==> config.mk <==
export PLATFORM = ihp-sg13g2
export DESIGN_NAME = fetch_controller
export DESIGN_NICKNAME = d
export VERILOG_FILES = /design/src/rtl/fetch_pkg.sv /design/src/rtl/fetch_buffer.sv /design/src/rtl/fetch_controller.sv
export SDC_FILE = /design/constraint.sdc
export NUM_CORES = 1
export LEC_CHECK = 0
export BUFFER_PORTS_ARGS = -buffer_cell sg13g2_buf_4
export CORE_MARGIN = 20
export CORE_UTILIZATION = 55
export DETAILED_ROUTE_END_ITERATION = 16
export PLACE_DENSITY = 0.82
export SLEW_MARGIN = 20
export SYNTH_ARGS = -nofsm -noshare
export SYNTH_HDL_FRONTEND = slang
export SYNTH_SLANG_ARGS = --single-unit
==> constraint.sdc <==
create_clock -name clk -period 2.14 [get_ports clk]
set_input_delay 0.535 -clock clk [delete_from_list [all_inputs] [get_ports clk]]
set_output_delay 0.535 -clock clk [all_outputs]
set_load 0.01 [all_outputs]
==> src/rtl/fetch_pkg.sv <==
// Shared types and helpers for the IF-stage fetch controller.
package fetch_pkg;

    // Fetch sequencer states.
    typedef enum logic [1:0] {
        INICIO = 2'd0,
        BUSCA  = 2'd1,
        FIM    = 2'd2
    } estado_t;

    // Byte distance between consecutive instruction words.
    localparam logic [31:0] WORD_BYTES = 32'd4;

    // One fetch buffer slot: instruction word plus the PC it came from.
    typedef struct packed {
        logic [31:0] instr;
        logic [31:0] pc;
    } entrada_t;

    // Force a byte address onto a word boundary.
    function automatic logic [31:0] alinha_palavra(input logic [31:0] addr);
        return addr & ~32'd3;
    endfunction

    // True when a byte address does not sit on a word boundary.
    function automatic logic desalinhado(input logic [31:0] addr);
        return (addr[1:0] != 2'b00);
    endfunction

endpackage

==> src/rtl/fetch_buffer.sv <==
// Two-entry fetch FIFO. Slots are zeroed when vacated so the head register
// can drive decode directly and reads as zero whenever the buffer is empty.
// Flush beats push; push and pop may coincide.
module fetch_buffer
    import fetch_pkg::*;
(
    input  logic       clk,
    input  logic       rst_n,
    input  logic       push,
    input  logic       pop,
    input  logic       flush,
    input  entrada_t   din,
    output entrada_t   head,
    output logic       valid,
    output logic [1:0] count
);

    entrada_t   head_r;
    entrada_t   tail_r;
    logic [1:0] count_r;
    entrada_t   head_s;
    entrada_t   tail_s;
    logic [1:0] count_s;
    logic       pop_ok_s;

    // Next-state computation for both slots and the occupancy count.
    always_comb begin
        head_s   = head_r;
        tail_s   = tail_r;
        count_s  = count_r;
        pop_ok_s = pop && (count_r != 2'd0);
        if (flush) begin
            head_s  = '0;
            tail_s  = '0;
            count_s = 2'd0;
        end else begin
            case ({push, pop_ok_s})
                2'b10: begin
                    if (count_r == 2'd0) begin
                        head_s  = din;
                        count_s = 2'd1;
                    end else if (count_r == 2'd1) begin
                        tail_s  = din;
                        count_s = 2'd2;
                    end else begin
                        // Push into a full buffer is never requested; hold.
                        count_s = count_r;
                    end
                end
                2'b01: begin
                    // Tail slot is already zero when only one entry is held.
                    head_s  = tail_r;
                    tail_s  = '0;
                    count_s = count_r - 2'd1;
                end
                2'b11: begin
                    if (count_r == 2'd1) begin
                        head_s = din;
                    end else begin
                        head_s = tail_r;
                        tail_s = din;
                    end
                end
                default: begin
                    count_s = count_r;
                end
            endcase
        end
    end

    // Slot and count registers.
    always_ff @(posedge clk or negedge rst_n) begin
        if (!rst_n) begin
            head_r  <= '0;
            tail_r  <= '0;
            count_r <= 2'd0;
        end else begin
            head_r  <= head_s;
            tail_r  <= tail_s;
            count_r <= count_s;
        end
    end

    assign head  = head_r;
    assign valid = (count_r != 2'd0);
    assign count = count_r;

endmodule

==> src/rtl/fetch_controller.sv <==
// IF-stage fetch controller: owns the PC, reads the combinational
// instruction memory, buffers fetched words for decode, and handles
// redirects and end-of-program detection.
module fetch_controller
    import fetch_pkg::*;
#(
    parameter logic [31:0] RESET_PC  = 32'h0000_0000,
    parameter int          NUM_INSTR = 13,
    parameter int          BUF_DEPTH = 2
) (
    input  logic        clk,
    input  logic        rst_n,
    output logic [31:0] endereco,
    input  logic [31:0] instrucao,
    input  logic        desvio_valido,
    input  logic [31:0] desvio_alvo,
    output logic        if_valido,
    input  logic        if_pronto,
    output logic [31:0] if_instrucao,
    output logic [31:0] if_pc,
    output logic [31:0] if_pc_mais4,
    output logic        fim_programa,
    output logic        erro_alinhamento,
    output logic [31:0] contador_busca
);

    localparam logic [29:0] NUM_WORDS = NUM_INSTR[29:0];
    localparam logic [1:0]  DEPTH     = BUF_DEPTH[1:0];

    estado_t     estado_r;
    estado_t     estado_s;
    logic [31:0] pc_r;
    logic [31:0] pc_s;
    logic [31:0] contador_r;
    logic [31:0] contador_s;
    logic        fim_r;
    logic        fim_s;
    logic        erro_r;
    logic        erro_s;

    logic        push_s;
    logic        flush_s;
    logic        pop_s;
    logic        em_faixa_s;
    logic        alvo_em_faixa_s;
    logic [1:0]  cnt_prox_s;
    entrada_t    entrada_s;
    entrada_t    head_s;
    logic        valid_s;
    logic [1:0]  buf_count_s;

    fetch_buffer u_buffer (
        .clk   (clk),
        .rst_n (rst_n),
        .push  (push_s),
        .pop   (pop_s),
        .flush (flush_s),
        .din   (entrada_s),
        .head  (head_s),
        .valid (valid_s),
        .count (buf_count_s)
    );

    // Sequencer next state, PC update, buffer control and output precompute.
    always_comb begin
        estado_s        = estado_r;
        pc_s            = pc_r;
        contador_s      = contador_r;
        push_s          = 1'b0;
        flush_s         = 1'b0;
        pop_s           = valid_s && if_pronto;
        em_faixa_s      = (pc_r[31:2] < NUM_WORDS);
        alvo_em_faixa_s = (desvio_alvo[31:2] < NUM_WORDS);
        entrada_s       = '{instr: instrucao, pc: pc_r};
        case (estado_r)
            INICIO: begin
                // No fetch here; an early redirect still lands in the PC.
                estado_s = BUSCA;
                if (desvio_valido) begin
                    flush_s = 1'b1;
                    pc_s    = alinha_palavra(desvio_alvo);
                end else begin
                    pc_s = pc_r;
                end
            end
            BUSCA: begin
                if (desvio_valido) begin
                    // Out-of-range targets are caught by the range check next cycle.
                    flush_s = 1'b1;
                    pc_s    = alinha_palavra(desvio_alvo);
                end else if (!em_faixa_s) begin
                    estado_s = FIM;
                end else if ((buf_count_s < DEPTH) || pop_s) begin
                    push_s     = 1'b1;
                    pc_s       = pc_r + WORD_BYTES;
                    contador_s = contador_r + 32'd1;
                end else begin
                    pc_s = pc_r;
                end
            end
            FIM: begin
                if (desvio_valido) begin
                    flush_s  = 1'b1;
                    pc_s     = alinha_palavra(desvio_alvo);
                    estado_s = alvo_em_faixa_s ? BUSCA : FIM;
                end else begin
                    estado_s = FIM;
                end
            end
            default: begin
                estado_s = INICIO;
                pc_s     = RESET_PC;
                flush_s  = 1'b1;
            end
        endcase

        if (flush_s) begin
            cnt_prox_s = 2'd0;
        end else begin
            cnt_prox_s = buf_count_s + {1'b0, push_s} - {1'b0, pop_s};
        end
        // Registered so the flag lines up with the state it describes.
        fim_s  = (estado_s == FIM) && (cnt_prox_s == 2'd0);
        erro_s = desvio_valido && desalinhado(desvio_alvo);
    end

    // State, PC, fetch counter and status flag registers.
    always_ff @(posedge clk or negedge rst_n) begin
        if (!rst_n) begin
            estado_r   <= INICIO;
            pc_r       <= RESET_PC;
            contador_r <= 32'd0;
            fim_r      <= 1'b0;
            erro_r     <= 1'b0;
        end else begin
            estado_r   <= estado_s;
            pc_r       <= pc_s;
            contador_r <= contador_s;
            fim_r      <= fim_s;
            erro_r     <= erro_s;
        end
    end

    assign endereco         = pc_r;
    assign if_valido        = valid_s;
    assign if_instrucao     = head_s.instr;
    assign if_pc            = head_s.pc;
    // Follows the head PC, so it reads 4 while the buffer is empty.
    assign if_pc_mais4      = head_s.pc + WORD_BYTES;
    assign fim_programa     = fim_r;
    assign erro_alinhamento = erro_r;
    assign contador_busca   = contador_r;

endmodule

==> results.md, run 1 <==
Status:
- The run finished, with violations left.
- The checks that failed: max-fanout violations, negative setup slack.

Clock tree:
- The CTS tree is built.
- The clock passes through at most 3 buffers.
- The CTS clock-pin slew for the worst setup and hold paths is 30 ps.
- Buffers inserted during clock tree synthesis total 49.
- The H-tree depth is 5.
- The later pin in the worst-skew pair is clocked with a latency of between 300 and 400 ps.
- The clock tree root driver cell is sg13g2_buf_8.
- Counting every sink on the clock net gives 196.

Timing:
- Setup violations remaining at the end of the flow were counted as 8.
- Setup repair after global routing could not meet its margin everywhere.
- The max-fanout violation count came to 1.
- The total count of max-transition violations in the final report is 0.
- The upper clock frequency limit is 446 MHz.
- Of the available clock period, the critical path in the final layout requires 1.05.
- The hold violation count in the final report is 0.
- The worst clock skew is between 20 and 25 ps.
- The headroom to the max-slew limit is 0.845.
- The worst setup slack after layout is -102 ps.
- The slew at the pin with the worst max-slew slack is roughly 390 ps.
- The worst path in the final design needs a cycle of roughly 2200 ps, including I/O delays and setup.

Global routing:
- For this run, the total global-route usage over all layers was measured as 0.114.
- The global-route wire length before repair is 65,000 um.
- The via count of the first global-routing pass is 9,042.
- The number of antenna violations at the first check in global routing is 0.
- The total global routing overflow is 0.
- Entering global routing, the biggest net connects 17 pins.

Worst setup path:
- The slowest stage of the critical path is the sg13g2_and4_2 cell.
- Walking the worst path, the cells encountered are and4_1 -> and4_2 -> and4_1 -> and4_2 -> buf_2 -> buf_1 -> xor2_1 -> buf_4.
- The worst setup path is launched from a flop.
- The startpoint of the worst-slack reg-to-reg timing path is endereco[13]$_DFFE_PN0P_.
- The critical path buffer and inverter count is 3.
- The kind of end point of the critical path is an output port.
- Across all register-to-register paths, the minimum setup slack is between 200 and 250 ps.
- The critical path is of the flop to output port type.
- The cell family contributing the most delay on the critical path is simple AND/OR/NAND/NOR gates.
- For the worst flop-to-flop path, the logic depth is 8.
- The endpoint of the worst-slack reg-to-reg timing path is u_buffer.head[56]$_DFFE_PN0P_.
- The delay contributed by the slowest stage of the critical path is 220 ps.
- The worst-path maximum fanout is 5.
- STA puts the critical path data required time at around 1600 ps.
- At the worst endpoint, the arrival time is 1710 ps.

Floorplanning:
- During tapcell insertion the tool placed 0 well taps.
- For this configuration, the core starts out at a cell density of 0.563.
- The number of placement rows is 47.
- In this run the standard cell core region covers 32,100 um^2.
- The die area is roughly 50,000 um^2.
- The horizontal die dimension is 221 um.
- The height of the die is 221 um.
- The I/O pin count is 231.

Place:
- The number of I/O port buffers is ~230.
- The cell area after placement is approximately 21,000 um^2.
- The sum of net half-perimeters after detailed placement is around 33,000 um.
- OpenSTA, run right after detailed placement, puts the worst setup slack at 79.3 ps.
- The congestion estimate from routability-driven global placement came to 0.540.

Worst hold path:
- The path with the worst hold slack has its endpoint at u_buffer.tail_r[14]$_DFFE_PN0P_.
- The class of the worst hold path is flop to flop.
- The cell count of the worst hold path is 1.
- The worst min-delay path startpoint is u_buffer.tail_r[14]$_DFFE_PN0P_.

Logic synthesis:
- For this run, the register share of the synthesized area comes to 0.530.
- The number of unique standard cell types used by synthesis is 35.
- In this run, synthesis produced a sequential element count of 196.
- The post-synthesis instance area is 18,100 um^2.
- Counting every instance in the synthesized netlist gives 1,060.
- For this run, the number of Yosys warnings is 1.
- The synthesized area divided by synthesized cell count is 17.1 um^2.

Cells and area:
- The library cell used most frequently in the layout, excluding fill and tap cells, is sg13g2_buf_4.
- The ratio of cells with drive above 1 in the final layout is 0.230.
- The area of all placed cells without fillers is between 20,000 and 25,000 um^2.
- The net count reported at finish is 1,487.
- The number of fillers in the final layout is 1,385.
- The final core utilization is 0.721.
- The final antenna diode count is 0.
- In the layout the commonest cells are sg13g2_buf_4, sg13g2_dfrbpq_1, sg13g2_buf_1, sg13g2_o21ai_1, sg13g2_inv_1.
- Relative to the synthesized area, the layout overhead comes to 27.9%.

Power:
- The reported leakage power is ~760 nW.
- IR analysis of the VDD net gives a maximum drop of 6.41 mV.
- Power spread over the standard cell area amounts to 516 nW/um^2.

Job:
- The max-cap check violation count is 0.

Detailed routing:
- The detailed router finished its first iteration with 680 violations.
- The total vias in the final route is 9,126.
- In this run the remaining antenna-violating nets after routing total 0.
- The final wirelength is 42,500 um.
- The DRC violation count after routing is 0.
- Using the TritonRoute via totals, the vias-per-cell ratio works out to 6.42.
- After detailed routing, the average wire length per cell comes to 29.9 um.
- The number of optimization iterations in the first detailed-route pass is 4.
==> stage by stage <==
stage                     instances  total power, W  hold WS [ps]  setup TNS (ps)
after global routing           1421          0.0124           262           -1820
after floorplan                1061         0.00726           257               0
after CTS                      1421          0.0120           276            -229
after detailed placement       1347         0.00861           267               0
after global placement         1347         0.00854           266               0
final                          1421          0.0120           275            -530
==> area by class of cell <==
cell class / instances / area (um^2) / area share
Inverter: 112 / 610 / 0.0263
Sequential cell: 196 / 9610 / 0.415
Multi-Input combinational cell: 660 / 6800 / 0.293
Clock buffer: 49 / 1500 / 0.0649
Tie cell: 2 / 14.5 / 0.000627
Clock inverter: 4 / 21.8 / 0.000940
Timing Repair Buffer: 398 / 4600 / 0.199
==> cells by family (layout without fill, tap and decap cells) <==
| family | Yosys count | after routing | synth area share |
|---|---|---|---|
| and+or+nand+nor | 323 | 323 | 0.161 |
| AOI/OAI and AO/OA | 275 | 275 | 0.162 |
| buffers and inverters | 203 | 563 | 0.0964 |
| DFF | 196 | 196 | 0.530 |
| xor gates and xnor gates | 61 | 61 | 0.0489 |
| other | 1 | 2 | 0.000401 |
| muxes | 1 | 1 | 0.00100 |
==> worst reg2reg max path, stage delays in order (launching register included) <==
cell	delay, ps
sg13g2_dfrbpq_1	270
sg13g2_nor4_1	300
sg13g2_nand2_1	200
sg13g2_nor3_2	190
sg13g2_a21oi_1	280
sg13g2_buf_4	170
sg13g2_buf_1	130
sg13g2_a221oi_1	180
sg13g2_o21ai_1	80
==> sequential cells by signal (all words and copies together), names as in the netlist <==
register and cells:
u_buffer.head 64, u_buffer.tail_r 64, contador_busca 32, endereco 30
estado_r 2, u_buffer.count 2, erro_alinhamento 1, fim_programa 1
==> synth_stat cells, drive strengths merged <==
cell type,number,area [um^2]
buf,91,1140
or4,2,29.0
nand3b,2,25.4
nand3,43,390
and3,4,50.8
dfrbpq,196,9600
a21oi,26,241
and4,13,189
a221oi,59,856
xor2,14,203
xnor2,47,682
nand2,113,820
mux2,1,18.1
a21o,7,88.9
nor3,12,145
and2,13,118
o21ai,133,1210
nor2,52,399
nand4,19,207
or2,2,18.1
nand2b,4,47.2
tielo,1,7.26
nor2b,30,272
a22oi,50,542
inv,112,610
nor4,14,207
==> where the power goes <==
| group | switching, W | internal (W) |
|---|---|---|
| registers | 0.000438 | 0.00571 |
| clock network | 0.00111 | 0.00222 |
| logic | 0.00131 | 0.00116 |
| total | 0.00286 | 0.00910 |
==> layer usage <==
metal	vias to the layer above	global-route usage	routed length, um
Metal5	-	0	33
Metal4	4	0.00299	2220
Metal3	382	0.174	18500
Metal2	4202	0.293	21800
Metal1	4538	-	-
==> timing repair <==
action,4_1_cts,5_1_grt
pin swaps,8,13
resized for setup,9,10
hold buffers,0,0
setup buffers,21,4
endpoints found under the setup margin,19,23
==> worst max path at each step <==
stage / from / endpoint / slack, ps / cells after the start
2_1_floorplan: u_buffer.head[2]$_DFFE_PN0P_ / if_pc_mais4[31] / 60 / 11
3_5_place_dp: desvio_valido / u_buffer.head[61]$_DFFE_PN0P_ / 80 / 9
3_3_place_gp: u_buffer.head[4]$_DFFE_PN0P_ / if_pc_mais4[31] / 130 / 7
5_1_grt: u_buffer.head[16]$_DFFE_PN0P_ / if_pc_mais4[28] / -220 / 7
6_report: u_buffer.head[5]$_DFFE_PN0P_ / if_pc_mais4[26] / -100 / 8
4_1_cts: u_buffer.head[3]$_DFFE_PN0P_ / if_pc_mais4[31] / -70 / 7
Power figures use the tool's default switching activity.
==> run 2: changes to the inputs <==
Settings changed: REMOVE_ABC_BUFFERS from default to 1.
==> run 2 against run 1 <==
Net effect: the flow still finishes with violations (max-fanout violations, negative setup slack); first-iteration DRC count grew 2.6%; largest cell class unchanged; sequential share of layout area rose by 0.094 points; maximum frequency shrank 0.59%; non-clock buffer count is 13 lower; via count shrank 2.0%; worst hold slack got worse by 3.3 ps; utilization down 0.16 points; critical path depth decreased by 1; register-to-register slack got worse by 20 ps; sequential power rose by 0.8%; design area fell by 0.23%; clock skew fell by 2.2 ps.
==> results.md, run 2 (synthesis results as in run 1) <==
Status:
- The flow ran to the end, but the final reports show violations.
- The checks that failed: max-fanout violations, negative setup slack.

Cells and area:
- The top cell types in the final layout, fill and taps aside, are sg13g2_buf_4, sg13g2_dfrbpq_1, sg13g2_buf_1, sg13g2_o21ai_1, sg13g2_inv_1.
- The net count reported at finish is 1,474 (-0.87%).
- The commonest non-fill, non-tap cell in the layout is sg13g2_buf_4.
- The final core utilization is 0.719 (-0.00164).
- The ratio of cells with drive above 1 in the final layout came to 0.237 (+0.00639).
- The area of all placed cells without fillers is 23,100 um^2 (-0.23%).
- The relative area change from synthesis to final layout is 27.6%.
- The footprint of the multi-input gates came to 6790 um^2 (about the same).
- The final antenna diode count is 0 (unchanged).
- The number of fillers in the final layout was 1,425 (+2.9%).
- The footprint of the flip-flops and latches is 9610 um^2 (unchanged).
- The number of standard cells in the layout, taps in and fillers out is 1,408 (-0.91%).

Place:
- The weighted congestion reported at the end of routability-driven placement was 0.527 (-2.4%).
- The cell area after placement is 21,400 um^2 (about the same).
- The number of I/O port buffers was 228 (unchanged).
- The sum of net half-perimeters after detailed placement came to 32,800 um (-0.27%).
- The number of cells after detailed placement is 1,344 (-0.22%).

Clock tree:
- The H-tree depth is 5 (unchanged).
- The insertion delay of the later-clocked pin in the worst-skew pair is 380 ps (about the same).
- The clock tree buffer depth is 3 (unchanged).
- The clock tree root driver cell is sg13g2_buf_8.
- The CTS clock-pin slew for the worst setup and hold paths is 30 ps (about the same).
- TritonCTS built the clock tree.
- The clock sink count was 196 (unchanged).
- The hold buffer count at cts is 0 (unchanged).
- The total clock buffers created by CTS came to 49 (unchanged).

Power:
- The relative contribution of combinational cells to total power was 0.199 (-0.008).
- The overall power of the completed layout is 0.0119 W (-0.79%).
- The peak ir drop on the vdd network is 11.1 mV (+73%).
- The net switching fraction of the power is 0.233 (-0.00564).
- The internal power contribution came to 0.00910 W (about the same).
- The power per cell area is 513 nW/um^2 (-0.57%).
- The fraction of power consumed by the clock network is 0.279 (about the same).
- The net switching component of the power came to 0.00277 W (-3.1%).
- The reported leakage power came to 752 nW (-0.57%).
- The sequential power share is 0.522 (+0.008).

Detailed routing:
- The count of antenna-violating nets left after detailed routing is 0 (unchanged).
- The post-detailed-route wirelength per cell is 29.5 um (-1.4%).
- The routed length on Metal4 is 1950 um (-12%).
- The number of vias per cell was 6.35 (-1.1%).
- The DRC violation count after routing came to 0 (unchanged).
- The violation count after the first detailed-route iteration is 698 (+2.6%).
- The sum of routed wire segments on Metal2 came to 22,200 um (+2.1%).
- The final wirelength is 41,600 um (-2.3%).
- The number of optimization iterations in the first detailed-route pass is 5 (+1).
- The Metal3 wire length was 17,300 um (-6.3%).
- The total vias in the final route is 8,947 (-2.0%).

Timing:
- The final number of setup-violating endpoints is 10 (+2).
- The max-fanout violation count is 1 (unchanged).
- The hold violation count in the final report was 0 (unchanged).
- Setup repair after global routing could not meet its margin everywhere.
- The upper clock frequency limit was 443 MHz (-0.59%).
- The total count of max-transition violations in the final report is 0 (unchanged).
- The worst clock skew is 19.3 ps (-2.17 ps).
- The slew at the pin with the worst max-slew slack is 410 ps (+20.6 ps).
- The final critical-path share of the clock period is 1.05 (+0.00624).
- The worst setup slack after layout is -115 ps (-13.3 ps).
- The minimum clock period is 2260 ps (+13.3 ps).
- The headroom to the max-slew limit is 0.836 (-0.00824).

Floorplanning:
- The area of the core region is 32,100 um^2 (unchanged).
- The die area came to 49,100 um^2 (unchanged).
- The I/O pin count is 231 (unchanged).
- The tap cell count is 0 (unchanged).
- The horizontal die dimension was 221 um (unchanged).
- The effective utilization at floorplan is 0.563 (unchanged).
- The number of placement rows was 47 (unchanged).
- The height of the die is 221 um (unchanged).

Worst setup path:
- The startpoint identified for the worst register-to-register timing path is endereco[7]$_DFFE_PN0P_.
- The arrival time reported for the critical path endpoint was 1720 ps (about the same).
- The data required time of the worst path is 1600 ps (about the same).
- Traced cell by cell, the critical path runs through and4_2 -> and4_1 -> and4_2 -> and4_2 -> nand4_1 -> xnor2_1 -> buf_4.
- The cell repeated most along the worst path is sg13g2_and4_2.
- The path type of the worst setup path is flop to output port.
- The worst-path maximum fanout came to 6 (+1).
- The worst-case register-to-register setup slack was 190 ps (-20 ps).
- STA classifies the critical path endpoint as an output port.
- The delay contributed by the slowest stage of the critical path is 230 ps (about the same).
- STA classifies the critical path startpoint as a flop.
- The number of cells on the worst reg-to-reg path is 8 (unchanged).
- The slowest stage of the critical path belongs to the cell sg13g2_and4_2.
- The endpoint of the worst-slack reg-to-reg timing path is u_buffer.head[32]$_DFFE_PN0P_.

Global routing:
- The via count of the first global-routing pass is 8,665 (-4.2%).
- The number of antenna violations at the first check in global routing is 0 (unchanged).
- The pin count of the biggest net entering global routing came to 17 (unchanged).
- The global-route wire length before repair is 62,100 um (-4.5%).
- The global-route usage over all layers is 0.109 (-0.00485).
- The total global routing overflow was 0 (unchanged).

Worst hold path:
- In this run the worst hold path is classified as flop to flop.
- The end point of the worst hold path is u_buffer.tail_r[0]$_DFFE_PN0P_.
- The cell count of the worst hold path is 1 (unchanged).
- The worst min-delay path startpoint is u_buffer.tail_r[0]$_DFFE_PN0P_.

Job:
- The max-cap check violation count is 0 (unchanged).
## run 2: cell types whose count changed in the layout (fill, tap and decap cells not counted)
| cell | delta |
|---|---|
| sg13g2_and4_1 | -1 |
| sg13g2_buf_2 | +6 |
| sg13g2_nand2_1 | +3 |
| sg13g2_and4_2 | +1 |
| sg13g2_a21oi_2 | +1 |
| sg13g2_buf_4 | -2 |
| sg13g2_a21oi_1 | -1 |
| sg13g2_nand2_2 | -3 |
| sg13g2_buf_8 | +3 |
| sg13g2_buf_1 | -20 |
## run 2: final cells by class
cell class | count | area share
timing repair buffer | 385 | 0.197
clock inverter | 4 | 0.000942
clock buffer | 49 | 0.0651
multi-input combinational | 660 | 0.294
sequential | 196 | 0.416
tie | 2 | 0.000628
inverter | 112 | 0.0264
## run 2: power by group through the flow
stage | clock, W | sequential, W | combinational, W
after global placement | 0 | 0.00621 | 0.00229
after floorplan | 0 | 0.00619 | 0.000837
final | 0.00331 | 0.00620 | 0.00236
after global routing | 0.00348 | 0.00626 | 0.00257
after CTS | 0.00332 | 0.00618 | 0.00237
after detailed placement | 0 | 0.00622 | 0.00235
## run 2: repair_timing
action,4_1_cts,5_1_grt
pin swaps,14,11
gates resized for setup,7,14
setup buffers,7,4
hold endpoints to repair,0,0
setup endpoints to repair,18,27
## run 2: how the worst max path moves through the flow
stage / startpoint / depth (start not counted) / endpoint
3_5_place_dp: desvio_valido / 9 / u_buffer.head[32]$_DFFE_PN0P_
3_3_place_gp: desvio_valido / 9 / u_buffer.head[38]$_DFFE_PN0P_
6_report: u_buffer.head[4]$_DFFE_PN0P_ / 7 / if_pc_mais4[31]
2_1_floorplan: desvio_valido / 6 / u_buffer.head[5]$_DFFE_PN0P_
4_1_cts: u_buffer.head[4]$_DFFE_PN0P_ / 7 / if_pc_mais4[31]
5_1_grt: u_buffer.head[4]$_DFFE_PN0P_ / 7 / if_pc_mais4[31]
## run 2: layer usage
layer | GRT usage | part of all wire | vias up
Metal5 | 0 | 0.00039 | -
Metal2 | 0.287 | 0.54 | 4084
Metal1 | - | - | 4512
Metal4 | 0.00199 | 0.047 | 6
Metal3 | 0.162 | 0.42 | 345
## run 2: critical path, delay by kind of cell (launching register included)
family / cells / cell delay [ps]
xor gates and xnor gates: 1 / 120
buffers and inverters: 1 / 120
DFF: 1 / 170
and+or+nand+nor: 5 / 950
## run 2: stage by stage
step,setup slack [ps],setup TNS (ps),hold WS [ps]
finish,-115,-618,272
global route,-216,-2210,263
detailed placement,-14.1,-14.1,268
global placement,76.2,0,266
CTS,-138,-957,276
floorplan,-1320,-124810,257
==> run 3: changes to the inputs <==
--- a/constraint.sdc
+++ b/constraint.sdc
@@ -3,2 +3,2 @@
 set_output_delay 0.535 -clock clk [all_outputs]
-set_load 0.01 [all_outputs]
+set_load 0.1 [all_outputs]
==> run 3 against run 2 <==
Net effect: the run still ends with max-fanout violations, negative setup slack unresolved; combinational power up 100%; critical path depth up 1; register-to-register slack better by 50 ps; non-clock buffer count up 6; worst hold slack better by 0.84 ps; routed wire length up 1.5%; sequential share of layout area down 0.38 points; power up 20%; die area unchanged; critical endpoint is now if_pc_mais4[27].
==> results.md, run 3 (synthesis results as in run 1) <==
Floorplanning:
- The tap cell count was 0 (unchanged).
- The die area was 49,100 um^2 (unchanged).
- The area of the core region was 32,100 um^2 (unchanged).
- The horizontal die dimension came to 221 um (unchanged).
- The number of placement rows is 47 (unchanged).
- The I/O pin count is 231 (unchanged).
- The effective utilization at floorplan is 0.563 (unchanged).
- The height of the die is 221 um (unchanged).

Timing:
- The hold violation count in the final report is 0 (unchanged).
- The final hold slack came to 273 ps (+0.836 ps).
- The minimum clock period is 2370 ps (+111 ps).
- The worst clock skew was 7.11 ps (-12.2 ps).
- The final critical-path share of the clock period is 1.11 (+0.0517).
- The final number of setup-violating endpoints is 15 (+5).
- Setup repair after global routing could not meet its margin everywhere.
- The total count of max-transition violations in the final report came to 0 (unchanged).
- The slew at the pin with the worst max-slew slack was 447 ps (+37.0 ps).
- The max-fanout violation count is 1 (unchanged).
- The upper clock frequency limit is 423 MHz (-4.7%).
- The worst setup slack after layout was -226 ps (-111 ps).
- The headroom to the max-slew limit is 0.822 (-0.0147).

Cells and area:
- The area of all placed cells without fillers is 23,300 um^2 (+0.83%).
- The footprint of the multi-input gates was 6790 um^2 (about the same).
- The net count reported at finish was 1,480 (+0.41%).
- The ratio of cells with drive above 1 in the final layout is 0.234 (-0.00242).
- Leaving out fill and tap cells, the most frequent cells in the layout are sg13g2_buf_4, sg13g2_dfrbpq_1, sg13g2_buf_1, sg13g2_o21ai_1, sg13g2_inv_1.
- The commonest non-fill, non-tap cell in the layout is sg13g2_buf_4.
- The final antenna diode count came to 0 (unchanged).
- From synthesis to final layout, the design area changed by 28.7%.
- The footprint of the flip-flops and latches is 9610 um^2 (about the same).
- The number of fillers in the final layout was 1,380 (-3.2%).

Place:
- The pre-CTS setup slack is 87.5 ps (+102 ps).
- The sum of net half-perimeters after detailed placement was 32,800 um (about the same).
- The cell area after placement is 21,500 um^2 (about the same).
- The weighted congestion reported at the end of routability-driven placement is 0.530 (+0.70%).
- The number of I/O port buffers is 228 (unchanged).

Clock tree:
- The total clock buffers created by CTS is 49 (unchanged).
- Clock tree synthesis selected as its root buffer the cell sg13g2_buf_8.
- The insertion delay of the later-clocked pin in the worst-skew pair is 370 ps (about the same).
- The clock tree buffer depth is 3 (unchanged).
- The CTS clock-pin slew for the worst setup and hold paths is 30 ps (about the same).
- The CTS tree is built.
- The clock sink count is 196 (unchanged).
- The H-tree depth came to 5 (unchanged).

Worst setup path:
- The kind of end point of the critical path is an output port.
- The data required time of the worst path was 1600 ps (about the same).
- The path type of the worst setup path is flop to output port.
- The worst-path maximum fanout is 6 (unchanged).
- The kind of start point of the critical path is a flop.
- The arrival time reported for the critical path endpoint is 1830 ps (+110 ps).

Global routing:
- The pin count of the biggest net entering global routing came to 17 (unchanged).
- The global-route usage over all layers is 0.112 (+0.00207).
- The total global routing overflow is 0 (unchanged).
- The via count of the first global-routing pass was 8,779 (+1.3%).
- The number of antenna violations at the first check in global routing is 0 (unchanged).
- The global-route wire length before repair came to 63,000 um (+1.3%).

Power:
- The reported leakage power is 753 nW (+0.15%).
- The power per cell area was 612 nW/um^2 (+19%).
- The peak ir drop on the vdd network is 12.7 mV (+14%).
- The overall power of the completed layout is 0.0143 W (+20%).

Detailed routing:
- The number of optimization iterations in the first detailed-route pass is 4 (-1).
- The count of antenna-violating nets left after detailed routing was 0 (unchanged).
- The post-detailed-route wirelength per cell is 29.8 um (+1.1%).
- The routed length on Metal4 was 2740 um (+40%).
- The violation count after the first detailed-route iteration is 533 (-24%).
- The DRC violation count after routing is 0 (unchanged).
- The total vias in the final route is 9,157 (+2.3%).
- The number of vias per cell was 6.48 (+1.9%).
- The sum of routed wire segments on Metal2 was 22,000 um (-1.3%).
- The Metal3 wire length is 17,500 um (+0.67%).
- The final wirelength is 42,200 um (+1.5%).

Status:
- The flow ran to the end, but the final reports show violations.
- The final reports fail on max-fanout violations, negative setup slack.

Worst hold path:
- The class of the worst hold path is flop to flop.

Job:
- The max-cap check violation count is 0 (unchanged).
==> run 3: cell types whose count changed in the layout (fill, tap and decap cells not counted), moves of 5 or more <==
cell / before / now
sg13g2_buf_4: 230 / 213
sg13g2_buf_8: 37 / 54
sg13g2_buf_2: 15 / 20
sg13g2_dfrbpq_1: 189 / 194
sg13g2_dfrbpq_2: 7 / 2
==> run 3: worst paths after layout <==
kind	startpoint	endpoint	slack [ps]	cells after the start
max in group asynchronous	rst_n	u_buffer.head[10]$_DFFE_PN0P_	1080	4
hold / removal	u_buffer.tail_r[29]$_DFFE_PN0P_	u_buffer.tail_r[29]$_DFFE_PN0P_	270	1
hold reg to reg	u_buffer.tail_r[29]$_DFFE_PN0P_	u_buffer.tail_r[29]$_DFFE_PN0P_	270	1
setup / recovery	u_buffer.head[14]$_DFFE_PN0P_	if_pc_mais4[27]	-230	8
min in group asynchronous	rst_n	estado_r[0]$_DFF_PN0_	490	2
setup reg to reg	endereco[18]$_DFFE_PN0P_	u_buffer.head[54]$_DFFE_PN0P_	240	8
==> run 3: layer usage <==
| layer | share of wire | GRT usage | up-vias |
|---|---|---|---|
| Metal5 | 0.00092 | 0 | - |
| Metal3 | 0.41 | 0.164 | 369 |
| Metal2 | 0.52 | 0.291 | 4250 |
| Metal1 | - | - | 4533 |
| Metal4 | 0.065 | 0.00579 | 5 |
==> run 3: what timing repair did <==
item,in CTS,in global routing
hold buffers,0,0
gates resized for setup,27,10
setup buffers,9,4
cloned,0,0
pin swaps,18,14
endpoints found under the setup margin,19,20
==> run 3: where the power goes <==
part,switching [W],total [W],internal [W]
Sequential,0.000442,0.00615,0.00571
Combinational,0.00350,0.00479,0.00129
Clock,0.00110,0.00332,0.00222
==> run 3: through the flow <==
stage	setup TNS, ps	instances	util
floorplan	-168680	970	-
global placement	0	1350	0.667
detailed placement	0	1350	0.667
CTS	-1750	1412	0.723
global route	-4000	1414	0.725
finish	-1600	1414	0.725
==> run 3: layout make-up <==
type | instances | share of cell area
Sequential cell | 196 | 0.412
Multi-Input combinational cell | 660 | 0.291
Timing Repair Buffer | 391 | 0.204
Clock buffer | 49 | 0.0645
Inverter | 112 | 0.0262
Clock inverter | 4 | 0.000934
Tie cell | 2 | 0.000623
==> run 3: critical path: stages (launching register included) <==
cell and delay, ps:
sg13g2_dfrbpq_1 230, sg13g2_nand3_1 140, sg13g2_nor3_2 140, sg13g2_and4_1 240, sg13g2_and4_2 260, sg13g2_buf_8 110
sg13g2_nand2_2 50, sg13g2_xnor2_1 150, sg13g2_buf_8 150
